$ cat config.mk
export PLATFORM = ihp-sg13g2
export DESIGN_NAME = seg_scan_ctrl
export DESIGN_NICKNAME = d
export VERILOG_FILES = /design/src/rtl/seg_pkg.sv /design/src/rtl/seg_hex_decode.sv /design/src/rtl/seg_scan_ctrl.sv
export SDC_FILE = /design/constraint.sdc
export NUM_CORES = 1
export LEC_CHECK = 0
export ABC_AREA = 0
export BUFFER_PORTS_ARGS = -buffer_cell sg13g2_buf_2
export CORE_ASPECT_RATIO = 1.2
export CORE_MARGIN = 25
export CORE_UTILIZATION = 45
export DETAILED_ROUTE_END_ITERATION = 8
export GPL_ROUTABILITY_DRIVEN = 0
export MAX_ROUTING_LAYER = Metal4
export SLEW_MARGIN = 20
export SYNTH_ARGS = -nofsm -noshare
export SYNTH_HDL_FRONTEND = slang
export SYNTH_SLANG_ARGS = --single-unit
$ cat constraint.sdc
create_clock -name clk -period 5.75 [get_ports clk]
set_clock_uncertainty 0.2 [all_clocks]
set_input_delay 0.2875 -clock clk [delete_from_list [all_inputs] [get_ports clk]]
set_output_delay 0.2875 -clock clk [all_outputs]
set_load 0.03 [all_outputs]
$ cat src/rtl/seg_pkg.sv
// Shared constants and types for the multiplexed 7-segment scan controller:
// pin idle levels, hex segment table, slot FSM states and the frame record.
package seg_pkg;

    localparam logic [6:0] SEG_BLANK = 7'h7F;
    localparam logic [7:0] AN_OFF    = 8'hFF;

    // Active-low {g,f,e,d,c,b,a}; entry n is the glyph for hex digit n.
    localparam logic [15:0][6:0] SEG_TABLE = {
        7'h0E, 7'h06, 7'h21, 7'h46,   // F E d C
        7'h03, 7'h08, 7'h10, 7'h00,   // b A 9 8
        7'h78, 7'h02, 7'h12, 7'h19,   // 7 6 5 4
        7'h30, 7'h24, 7'h79, 7'h40    // 3 2 1 0
    };

    typedef enum logic [1:0] {
        ST_GUARD = 2'd0,
        ST_ON    = 2'd1,
        ST_OFF   = 2'd2
    } slot_state_e;

    typedef struct packed {
        logic [31:0] digits;
        logic [7:0]  dp;
        logic [7:0]  mask;
        logic        lz;
    } frame_t;

endpackage

$ cat src/rtl/seg_hex_decode.sv
// Combinational hex nibble to active-low 7-segment pattern.
module seg_hex_decode
    import seg_pkg::*;
(
    input  logic [3:0] nibble,
    output logic [6:0] seg
);

    assign seg = SEG_TABLE[nibble];

endmodule

$ cat src/rtl/seg_scan_ctrl.sv
// 8-digit common-anode 7-segment scan controller: slot prescaler, guard/PWM
// slot FSM, double-buffered frame with frame-boundary swap, leading-zero blanking.
module seg_scan_ctrl
    import seg_pkg::*;
#(
    parameter int CLK_HZ     = 100_000_000,
    parameter int REFRESH_HZ = 1000,
    parameter int GUARD_CYC  = 1000      // must be at least 1
) (
    input  logic        clk,
    input  logic        rst_n,
    input  logic        wr_valid,
    output logic        wr_ready,
    input  logic [31:0] wr_digits,
    input  logic [7:0]  wr_dp,
    input  logic [7:0]  wr_mask,
    input  logic        wr_lz,
    input  logic [3:0]  brightness,
    output logic [7:0]  an,
    output logic [6:0]  seg,
    output logic        dp,
    output logic        frame_done
);

    localparam int DIV  = CLK_HZ / REFRESH_HZ;
    localparam int STEP = (DIV - GUARD_CYC) / 16;
    localparam int CW   = $clog2(DIV);

    localparam logic [CW-1:0] LAST_CNT   = CW'(DIV - 1);
    localparam logic [CW-1:0] GUARD_LAST = CW'(GUARD_CYC - 1);

    logic [CW-1:0] slot_cnt;
    logic [2:0]    digit;
    slot_state_e   state, state_nxt;
    logic [3:0]    bright_q;
    logic [3:0]    bright_eff;
    logic [CW-1:0] on_cyc;
    logic          slot_end;
    logic          frame_end;

    frame_t        act;
    frame_t        shadow;
    logic          pending;
    logic          accept;

    logic [7:0]    lz_dark;
    logic [3:0]    cur_nib;
    logic [6:0]    cur_seg;
    logic          lit;

    assign slot_end  = (slot_cnt == LAST_CNT);
    assign frame_end = slot_end && (digit == 3'd7);

    // On the first cycle of a slot the latch is still loading, so use the live input.
    assign bright_eff = (slot_cnt == '0) ? brightness : bright_q;
    assign on_cyc     = CW'(32'(bright_eff) * STEP);

    // NOTE: sequential state uses non-blocking assignments so every flop
    // samples the pre-edge values of the others, independent of statement order.
    always_ff @(posedge clk or negedge rst_n) begin
        if (!rst_n) begin
            slot_cnt <= '0;
            digit    <= '0;
            state    <= ST_GUARD;
            bright_q <= '0;
        end else begin
            state <= state_nxt;
            if (slot_cnt == '0)
                bright_q <= brightness;
            if (slot_end) begin
                slot_cnt <= '0;
                digit    <= digit + 3'd1;
            end else begin
                slot_cnt <= slot_cnt + CW'(1);
            end
        end
    end

    // NOTE: state_nxt is defaulted before the case so no path leaves it
    // unassigned, which would otherwise infer a latch.
    always_comb begin
        state_nxt = state;
        unique case (state)
            ST_GUARD: if (slot_cnt == GUARD_LAST)
                          state_nxt = (on_cyc == '0) ? ST_OFF : ST_ON;
            ST_ON:    if (slot_cnt == GUARD_LAST + on_cyc)
                          state_nxt = ST_OFF;
            ST_OFF:   if (slot_end)
                          state_nxt = ST_GUARD;
            default:  state_nxt = ST_GUARD;
        endcase
    end

    assign accept   = wr_valid && !pending;
    assign wr_ready = !pending;

    // NOTE: the frame buffers are ordinary flops, not RAM, so they are reset
    // and the display comes up dark with every digit masked off.
    always_ff @(posedge clk or negedge rst_n) begin
        if (!rst_n) begin
            act     <= '0;
            shadow  <= '0;
            pending <= 1'b0;
        end else if (frame_end && pending) begin
            act     <= shadow;
            pending <= 1'b0;
        end else if (accept) begin
            shadow.digits <= wr_digits;
            shadow.dp     <= wr_dp;
            shadow.mask   <= wr_mask;
            shadow.lz     <= wr_lz;
            pending       <= 1'b1;
        end
    end

    // A digit is LZ-dark while it and every digit above it are zero; digit 0 never is.
    always_comb begin
        logic zero_run;
        lz_dark  = '0;
        zero_run = act.lz;
        for (int i = 7; i >= 1; i--) begin
            zero_run   = zero_run && (act.digits[4*i +: 4] == 4'h0);
            lz_dark[i] = zero_run;
        end
    end

    assign cur_nib = act.digits[{digit, 2'b00} +: 4];

    seg_hex_decode u_hex_decode (
        .nibble (cur_nib),
        .seg    (cur_seg)
    );

    assign lit = (state == ST_ON) && act.mask[digit] && !lz_dark[digit];

    // frame_done shares the pin latency so it lines up with the last digit-7 cycle seen on the pins.
    always_ff @(posedge clk or negedge rst_n) begin
        if (!rst_n) begin
            an         <= AN_OFF;
            seg        <= SEG_BLANK;
            dp         <= 1'b1;
            frame_done <= 1'b0;
        end else begin
            an         <= lit ? ~(8'h01 << digit) : AN_OFF;
            seg        <= lit ? cur_seg : SEG_BLANK;
            dp         <= lit ? ~act.dp[digit] : 1'b1;
            frame_done <= frame_end;
        end
    end

endmodule

$ cat ihp-sg13g2_excerpts/config.mk
# Some lines of ihp-sg13g2/config.mk
# The design's config.mk overrides what is set with ?=.
export DONT_USE_CELLS += \
sg13g2_lgcp_1 \
sg13g2_sighold \
sg13g2_slgcp_1 \
sg13g2_dfrbp_2
export MIN_ROUTING_LAYER    ?= Metal2
export MAX_ROUTING_LAYER    ?= Metal5
$ cat ihp-sg13g2_excerpts/tech.lef
# Some lines of ihp-sg13g2/lef/sg13g2_tech.lef
LAYER Metal2
  TYPE ROUTING ;
  DIRECTION VERTICAL ;
  PITCH 0.48 ;
  WIDTH 0.20 ;
END Metal2
LAYER Metal3
  TYPE ROUTING ;
  DIRECTION HORIZONTAL ;
  PITCH 0.42 ;
  WIDTH 0.20 ;
END Metal3
LAYER Metal4
  TYPE ROUTING ;
  DIRECTION VERTICAL ;
  PITCH 0.48 ;
  WIDTH 0.20 ;
END Metal4
LAYER Metal5
  TYPE ROUTING ;
  DIRECTION HORIZONTAL ;
  PITCH 0.42 ;
  WIDTH 0.20 ;
END Metal5
# Some lines of ihp-sg13g2/lef/sg13g2_stdcell.lef
SITE CoreSite
  CLASS CORE ;
  SIZE 0.48 BY 3.78 ;
END CoreSite
$ cat ihp-sg13g2_excerpts/setRC.tcl
# Some lines of ihp-sg13g2/setRC.tcl
# Resistance in kohm and capacitance in pF, per um of wire. Final timing uses extracted values instead.
set_layer_rc -layer Metal2 -resistance 2.53519E-03 -capacitance 1.69121E-04
set_layer_rc -layer Metal3 -resistance 1.54329E-03 -capacitance 1.82832E-04
set_layer_rc -layer Metal4 -resistance 6.31424E-04 -capacitance 1.66454E-04
set_layer_rc -layer Metal5 -resistance 6.84051E-04 -capacitance 8.57431E-05
set_wire_rc -signal -resistance 2.07259E-03 -capacitance 1.73072E-04
set_wire_rc -clock -resistance 2.48603E-03 -capacitance 1.44812E-04
$ cat ihp-sg13g2_excerpts/cells.lib
/* An excerpt, not the whole library; the values are those that the flow read. Cells: for some kinds
   of gate, the type with the most total area after synthesis. It also covers part of the worst
   setup path after synthesis. Some of that path's arcs have their delay table, in full. Other
   cells, attributes and tables are omitted. */
/* ihp-sg13g2/lib/sg13g2_stdcell_typ_1p20V_25C.lib */
library (sg13g2_stdcell_typ_1p20V_25C) {
  delay_model : table_lookup;
  capacitive_load_unit (1,pf);
  leakage_power_unit : "1pW";
  time_unit : "1ns";
  voltage_unit : "1V";
  nom_temperature : 25;
  nom_voltage : 1.2;
  operating_conditions (sg13g2_stdcell_typ_1p20V_25C) {
    process : 1;
    temperature : 25;
    voltage : 1.2;
  }
  lu_table_template (TIMING_DELAY_7x7ds1) {
    variable_1 : input_net_transition;
    variable_2 : total_output_net_capacitance;
  }
  cell (sg13g2_a21oi_1) {
    area : 9.072;
    cell_leakage_power : 114.477;
    pin (Y) {
      direction : "output";
      function : "!((A1*A2)+B1)";
      timing () {
        related_pin : "A1";
        timing_sense : negative_unate;
        timing_type : combinational;
        cell_fall (TIMING_DELAY_7x7ds1) {
          index_1 ("0.0186, 0.0966, 0.174, 0.3294, 0.6408, 1.263, 2.5074");
          index_2 ("0.001, 0.0234, 0.039, 0.0648, 0.108, 0.18, 0.3");
          values ( \
            "0.0394872, 0.134277, 0.198303, 0.303911, 0.480465, 0.77393, 1.26324", \
            "0.0686326, 0.176287, 0.240891, 0.346468, 0.522885, 0.816986, 1.30587", \
            "0.0868663, 0.213236, 0.281434, 0.38842, 0.564757, 0.85844, 1.34795", \
            "0.112125, 0.271752, 0.351187, 0.467424, 0.647851, 0.941855, 1.43065", \
            "0.147382, 0.359059, 0.459309, 0.598676, 0.801644, 1.10879, 1.59943", \
            "0.194549, 0.483526, 0.615471, 0.796653, 1.04631, 1.40214, 1.92879", \
            "0.256659, 0.649864, 0.832757, 1.07519, 1.40579, 1.85542, 2.48437" \
          );
        }
      }
    }
    pin (A1) {
      direction : "input";
      capacitance : 0.00301392;
      rise_capacitance : 0.00298592;
      fall_capacitance : 0.00304192;
    }
    pin (A2) {
      direction : "input";
      capacitance : 0.00304949;
      rise_capacitance : 0.00309582;
      fall_capacitance : 0.00300316;
    }
    pin (B1) {
      direction : "input";
      capacitance : 0.00287829;
      rise_capacitance : 0.0029488;
      fall_capacitance : 0.00280779;
    }
  }
  cell (sg13g2_buf_16) {
    area : 45.36;
    pin (X) {
      direction : "output";
      function : "A";
      timing () {
        related_pin : "A";
        timing_sense : positive_unate;
        timing_type : combinational;
        cell_fall (TIMING_DELAY_7x7ds1) {
          index_1 ("0.0186, 0.0966, 0.174, 0.3294, 0.6408, 1.263, 2.5074");
          index_2 ("0.001, 0.3744, 0.624, 1.0368, 1.728, 2.88, 4.8");
          values ( \
            "0.0631229, 0.12956, 0.165312, 0.223308, 0.320019, 0.480939, 0.749005", \
            "0.100157, 0.167888, 0.203552, 0.261638, 0.358405, 0.519348, 0.78702", \
            "0.124746, 0.194519, 0.230303, 0.288416, 0.385101, 0.546034, 0.813954", \
            "0.160312, 0.234926, 0.270804, 0.328902, 0.425571, 0.586231, 0.854067", \
            "0.208986, 0.292811, 0.329244, 0.386726, 0.482565, 0.643289, 0.910704", \
            "0.26891, 0.367907, 0.406347, 0.464199, 0.560185, 0.719694, 0.985989", \
            "0.346639, 0.465055, 0.50836, 0.569306, 0.66554, 0.826143, 1.0922" \
          );
        }
      }
    }
    pin (A) {
      direction : "input";
      capacitance : 0.0170499;
      rise_capacitance : 0.0173358;
      fall_capacitance : 0.016764;
    }
  }
  cell (sg13g2_dfrbpq_1) {
    area : 48.9888;
    cell_leakage_power : 510.516;
    pin (Q) {
      direction : "output";
      function : "IQ";
    }
    pin (CLK) {
      direction : "input";
      capacitance : 0.00276968;
      rise_capacitance : 0.00296935;
      fall_capacitance : 0.00253673;
    }
    pin (D) {
      direction : "input";
      capacitance : 0.00141962;
      rise_capacitance : 0.00140953;
      fall_capacitance : 0.00142972;
    }
    pin (RESET_B) {
      direction : "input";
      capacitance : 0.00508666;
      rise_capacitance : 0.00509659;
      fall_capacitance : 0.00507838;
    }
    ff (IQ,IQN) {
      clear : "RESET_B'";
      clocked_on : "CLK";
      next_state : "D";
    }
  }
  cell (sg13g2_mux2_1) {
    area : 18.144;
    cell_leakage_power : 246.339;
    pin (X) {
      direction : "output";
      function : "(!S*A0)+(S*A1)";
    }
    pin (A0) {
      direction : "input";
      capacitance : 0.00278055;
      rise_capacitance : 0.00282301;
      fall_capacitance : 0.00273808;
    }
    pin (A1) {
      direction : "input";
      capacitance : 0.00288461;
      rise_capacitance : 0.0029269;
      fall_capacitance : 0.00284232;
    }
    pin (S) {
      direction : "input";
      capacitance : 0.00505031;
      rise_capacitance : 0.00509659;
      fall_capacitance : 0.00500403;
    }
  }
  cell (sg13g2_o21ai_1) {
    area : 9.072;
    cell_leakage_power : 126.64;
    pin (Y) {
      direction : "output";
      function : "!((A1+A2)*B1)";
    }
    pin (A1) {
      direction : "input";
      capacitance : 0.00337155;
      rise_capacitance : 0.00346418;
      fall_capacitance : 0.00327892;
    }
    pin (A2) {
      direction : "input";
      capacitance : 0.0033406;
      rise_capacitance : 0.00352754;
      fall_capacitance : 0.00315366;
    }
    pin (B1) {
      direction : "input";
      capacitance : 0.00320963;
      rise_capacitance : 0.00329962;
      fall_capacitance : 0.00311964;
    }
  }
}
---- Word level (Yosys, flattened, before mapping) ----
Memory sizes are Yosys's and may differ from the RTL's.
Cells that the tools add are included.
cells by class
  add/sub/neg operators ................... 3
  multipliers ............................. 1
  magnitude comparators ................... 2
  eq/ne operators ......................... 9
  shift-type cells ........................ 2
  mux-type cells .......................... 19
  bitwise operators ....................... 3
  reduce and logical (&&, ||, !) cells .... 27
operators by type and width
  cell                                                         count
  logical NOT 17 bit                                           2
  variable part select 32 x 6 -> 4 bit                         1
  logical NOT 4 bit                                            7
  adder 10 x 17 -> 17 bit (first input constant)               1
  adder 17 x 1 -> 17 bit (second input constant)               1
  == test 17 x 10 -> 1 bit (second input constant)             1
  == test 17 bit                                               1
  == test 17 bit (second input constant)                       1
  multiplier 4 x 13 -> 17 bit (second input constant)          1
  2-to-1 mux 17 bit                                            1
  2-to-1 mux 7 bit                                             2
  logical AND 1 bit                                            12
  binary-select mux 1 bit (select 3 bit)                       3
  2-to-1 mux 2 bit                                             4
  2-to-1 mux 8 bit                                             1
  NOT 8 bit                                                    1
  left shift 1 x 3 -> 8 bit (first input constant)             1
  2-to-1 mux 1 bit                                             6
  != test 2 bit (second input constant)                        3
  case mux 2 bit (3 select lines)                              1
  less-than comparator 4 x 5 -> 1 bit (second input constant)  1
  less-than comparator 3 x 4 -> 1 bit (second input constant)  1
  2-to-1 mux 4 bit                                             1
  adder 3 x 1 -> 3 bit (second input constant)                 1
  other kinds (9)                                              11
word-level totals
  flip-flop bits (word level) ............. 142
  bits in read-only memories .............. 112
  input port bits ......................... 56
  output and inout port bits .............. 18
  memories ................................ 1
memories
  name              depth  bits a word  read ports  clocked after Yosys merged registers in  write ports  RTL line             RTL
  (name not given)  16     7            1           0                                        0            seg_hex_decode.sv:9  assign seg = SEG_TABLE[nibble];

---- Logic depth before layout (Yosys ltp) ----
  depth in word-level cells ............... 13
  gate-level depth with buffers ........... 12
  depth with buffers taken out ............ 9

---- By module ----
From an unflattened synthesis, not the netlist that was laid out.
second synthesis, totals
  cell total of the unflattened synthesis .. 640
  area, all modules ....................... 13103.2 µm²
by module, submodules not included
  module          times used  cells an instance  area an instance (µm²)
  seg_scan_ctrl   1           606                12745.9
  seg_hex_decode  1           34                 357.4

---- Least setup slack after synthesis ----
No wires, ideal clock.
  kind .................................... flip-flop to flip-flop
  start point ............................. register slot_cnt[13]
  end point ............................... register state[1]
  library setup time ...................... 0.123 ns
  arrival ................................. 1.528 ns
  setup slack ............................. 3.898 ns
  stages on the path, launching flop included .. 12
  cell sequence ........................... dfrbpq_1 > buf_16 > or4_1 > buf_4 > or2_2 > buf_4 > nor2_2 > a21oi_1 > mux2_1 > nand4_1 > or4_1 > a21oi_1
between the ends
  longest elaborated chain between the ends .. 7
RTL lines
  what                                                                                     RTL line                                  RTL
  start: declaration                                                                       seg_scan_ctrl.sv:32                       logic [CW-1:0] slot_cnt;
  start signal: assignment                                                                 seg_scan_ctrl.sv:74                       slot_cnt <= slot_cnt + CW'(1);
  logical NOT 17 bit                                                                       seg_scan_ctrl.sv:55                       assign bright_eff = (slot_cnt == '0) ? brightness : bright_q;
  2-to-1 mux 4 bit                                                                         --
  multiplier 4 x 13 -> 17 bit                                                              seg_scan_ctrl.sv:56                       assign on_cyc = CW'(32'(bright_eff) * STEP);
  adder 10 x 17 -> 17 bit or logical NOT 17 bit (tied branches)                            seg_scan_ctrl.sv:86, seg_scan_ctrl.sv:85
  == test 17 bit or 2-to-1 mux 2 bit (tied branches)                                       seg_scan_ctrl.sv:86, seg_scan_ctrl.sv:85
  != test 2 bit (no source line) or 2-to-1 mux 2 bit (tied branches)                       --
  AND reduction 3 bit (no source line) or case mux 2 bit (3 select lines) (tied branches)  --
  end signal: assignment                                                                   seg_scan_ctrl.sv:67                       state <= state_nxt;
  end: declaration                                                                         seg_scan_ctrl.sv:34                       slot_state_e state, state_nxt;
Several ways; a longest one is shown, not always the timed one. The select of a mux whose other input is x is not followed.
A chain may end at the register's enable or synchronous reset.

---- Final worst setup path ----
  start point ............................. register slot_cnt[13]
  end point ............................... register act[23] (netlist name)
between the ends
  longest elaborated chain between the ends .. 3
RTL lines
  what                    RTL line              RTL
  == test 17 bit          seg_scan_ctrl.sv:51   assign slot_end = (slot_cnt == LAST_CNT);
  logical AND 1 bit       seg_scan_ctrl.sv:52   assign frame_end = slot_end && (digit == 3'd7);
  via frame_end           seg_scan_ctrl.sv:39   logic frame_end;
  logical AND 1 bit       seg_scan_ctrl.sv:104  end else if (frame_end && pending) begin
  end signal: assignment  seg_scan_ctrl.sv:105  act <= shadow;
  end: declaration        seg_scan_ctrl.sv:41   frame_t act;
The timed path passes the listed nets, and every way through them passes these cells.

---- Cells and area after synthesis, for the excerpt's cell types ----
cells by type
  cell                           count  area (µm²)
  dfrbpq_1                       142    6956.4
  mux2_1                         112    2032.1
  o21ai_1                        37     335.7
  a21oi_1                        30     272.2
  buf_16                         6      272.2
  types not in the excerpt (33)  353    3795.4
  total                          680    13663.9

---- Cell delays on the worst setup path before layout ----
No wires, ideal clock.
start of the path
  kind .................................... flip-flop to flip-flop
  launch clock arrival .................... 0.0000 ns
arc by arc
  cell      pins    edges       slew at the input (ns)  fanout  load capacitance (pF)  cell delay (ns)
  dfrbpq_1  CLK->Q  rise->fall  0.0000                  1       0.0168                 0.1839
  buf_16    A->X    fall->fall  0.0597                  8       0.0222                 0.0864
  or4_1     A->X    fall->fall  0.0216                  1       0.0036                 0.1972
  buf_4     A->X    fall->fall  0.0439                  4       0.0136                 0.0833
  or2_2     A->X    fall->fall  0.0264                  1       0.0036                 0.1280
  buf_4     A->X    fall->fall  0.0342                  6       0.0266                 0.0877
  nor2_2    A->Y    fall->rise  0.0354                  9       0.0297                 0.1312
  a21oi_1   A1->Y   rise->fall  0.1403                  2       0.0080                 0.1159
  mux2_1    S->X    fall->rise  0.0946                  2       0.0060                 0.1635
  nand4_1   A->Y    rise->fall  0.0443                  1       0.0025                 0.0776
  or4_1     B->X    fall->fall  0.0726                  1       0.0030                 0.2075
  a21oi_1   A2->Y   fall->rise  0.0422                  1       0.0014                 0.0659
at the end point
  arrival ................................. 1.5282 ns
  required time ........................... 5.4266 ns
  setup slack ............................. 3.8984 ns

==> impl_metrics.toml <==
[status]
violations = "max-fanout violations"
status = "finished, violations left"

[layout]
fillCellCount = 1549
drive_above_1_share_pct = 15.0
final_nets = 926
antenna_cells = 0
multi_input_area_sq_um = 5650
layout.area.seq_sq_um = 6960
fin_util_pct = 54.9
syn2layout_area_growth_pct = 20.2

[cts]
clk_latency_ns = 0.37
clk_pin_slew_ns = 0.03
cts_sinks = 142
cts_setup_buffers = 0
clockBufferDepth = 3
cts_tree = "built"
root_buffer = "buf_8"
cts_made_buffers = 49
postCtsHoldBufs = 51
ctsResizeCount = 0
htreeDepth = 5

[worst_setup_path]
crit_top_cell = "buf_1"
cp.required_ns = 5.80
slowest_stage = "or4_1"
critPathKind = "register to register"
start_kind = "register"
cp_cell_sequence = "or4_1 > nor2_2 > nand4_1 > nor3_2 > nand2_2 > buf_1 > buf_1 > buf_1 > mux2_1"
critPathMaxStageDelay_ns = 0.29
cp_data_arrival_time_ns = 2.33
crit_fanout = 8
crit_path_end_kind = "register"

[placement]
io_buffers = 73
dpl.hpwl_microns = 19500
pre_cts_ws_ns = 3.49

[global_route]
gr-total-overflow = 0
grt_pass1_wl_microns = 40900
grt_use_total_pct = 9.43
grt_max_degree = 17
grt_pass1_vias = 6052
antenna_found_initial = 0

[drt]
drt_pass1_iterations = 4
wl_per_cell_microns = 29.1
via_per_inst = 6.61
drc = 0
initialDrtViolationCount = 412
drtAntennaViolNets = 0
vias = 5828
finalWirelength_microns = 25600

[floorplanning]
fp-row-count = 50
die-width_microns = 209
num_io_pins = 74
initial_core_util_pct = 45.6
fp.dieArea_sq_um = 50400
die_h_microns = 241
coreArea_sq_um = 29900
taps = 0

[timing]
slew_headroom_pct = 80.6
timing.fmax_mhz = 437
worstMarginPinSlew_ns = 0.486
timing.final.crit_share_pct = 39.8
rsz0062_at_grt = "no"
drv_fanout = 1
fin_ws_ns = 3.46
finalCriticalPeriod_ns = 2.29
maxSlewViolCount = 0
holdWs_ns = 0.0943
hold_viol = 0
setup_tns_ns = 0
finalSetupViolCount = 0

[synth]
synth_top_area_share_pct = 50.9
synth_nets = 736
syn_inst = 680
ys_seq_area_share_pct = 50.9
synthTopCellsByArea = "dfrbpq_1 51%, mux2_1 15%, mux4_1 3.3%"
synth.avg_cell_area_sq_um = 20.1
synth_seq_cells = 142
synth_area_sq_um = 13700
yosys.area.top_type = "dfrbpq_1"
ys_types = 38
yosysWarningCount = 1

[power]
peakVddDrop_uv = 1580
power.total_mw = 2.70
p_leak_nw = 974
powerDensity_nw_per_um2 = 164

[run]
maxCapViolations = 0

[min_path]
hold_path_class = "input pin to register"
[cells by family after synthesis]
family | Yosys count | synth area share [%]
AND/OR/NAND/NOR | 199 | 13.7
buffers and inverters | 98 | 7.77
XOR/XNOR | 20 | 2.12
AO/OA/AOI/OAI | 97 | 7.30
flip-flops | 142 | 50.9
multiplexers | 124 | 18.2
[worst max-delay path: cells and delay by family, from the launching register on]
kind          cells  cell delay, ns
buf+inv           3            0.61
flops             1            0.24
mux               1            0.18
simple gates      5            0.94
[worst paths after layout]
check / slack [ns] / end / depth (start not counted) / from
setup / recovery: 3.46 / act[23] / 9 / slot_cnt[13]
min in group asynchronous: 0.31 / shadow[25] / 2 / rst_n
hold / removal: 0.09 / bright_q[1] / 4 / brightness[1]
hold reg to reg: 0.10 / slot_cnt[2] / 1 / slot_cnt[2]
setup reg to reg: 3.46 / act[23] / 9 / slot_cnt[13]
max in group asynchronous: 3.96 / shadow[33] / 7 / rst_n
[registers in the layout (all words and copies together), names as in the netlist]
name,count
an,8
bright_q,4
act,49
pending,1
seg,7
frame_done,1
dp,1
digit,3
slot_cnt,17
shadow,49
state,2
[cells in the mapped netlist]
master	instances
or3_1	1
nor3_1	13
nand3b_1	5
nor2b_1	14
mux4_1	12
nor3_2	1
and4_1	1
xnor2_1	14
nor4_2	1
nor2_2	3
o21ai_1	37
and3_1	7
mux2_1	112
a22oi_1	8
buf_4	7
nor2_1	31
nand3_1	16
a221oi_1	13
nor4_1	20
or4_2	1
a21oi_1	30
nand2b_1	13
buf_16	6
dfrbpq_1	142
xor2_1	6
nand4_1	16
buf_2	9
a21o_1	9
or3_2	1
buf_8	8
nand2_1	35
or2_2	1
buf_1	26
and2_1	11
or2_1	2
or4_1	4
nand2_2	2
inv_1	42
[placed cells by master, fill, tap and decap left out, types with 2 or more instances in the layout]
cell	instances
a21o_1	9
a21oi_1	30
a221oi_1	13
a22oi_1	8
and2_1	11
and3_1	7
buf_1	71
buf_16	16
buf_2	73
buf_8	33
dfrbpq_1	142
dlygate4sd3_1	51
inv_1	56
mux2_1	112
mux4_1	12
nand2_1	35
nand2_2	2
nand2b_1	13
nand3_1	16
nand3b_1	5
nand4_1	16
nor2_1	31
nor2_2	3
nor2b_1	14
nor3_1	13
nor4_1	20
o21ai_1	37
or2_1	2
or4_1	4
xnor2_1	14
xor2_1	6
[stage by stage]
stage,instance area (sq um),cells
after CTS,16400,882
final,16400,882
after detailed placement,14000,768
after global placement,14000,768
after global routing,16400,882
after floorplan,13700,680
[metal layers]
layer	vias to the layer above	track usage [%]	wire length, microns
Metal5	-	-	0
Metal1	2935	-	-
Metal2	2693	18.0	13800
Metal4	0	0.139	1210
Metal3	200	9.98	10600
[final cells by class]
class	count	share of cell area, %
timing repair buffer	195	12.2
inverter	42	1.39
clock buffer	49	9.16
clock inverter	14	0.464
multi-input combinational	440	34.4
sequential	142	42.4
[report_power, final]
| part | internal, mW | switching (mW) |
|---|---|---|
| clock | 0.831 | 0.352 |
| combinational | 0.0646 | 0.0471 |
| sequential | 1.38 | 0.0185 |
| total | 2.28 | 0.418 |
(Power assumes the default switching activity.)
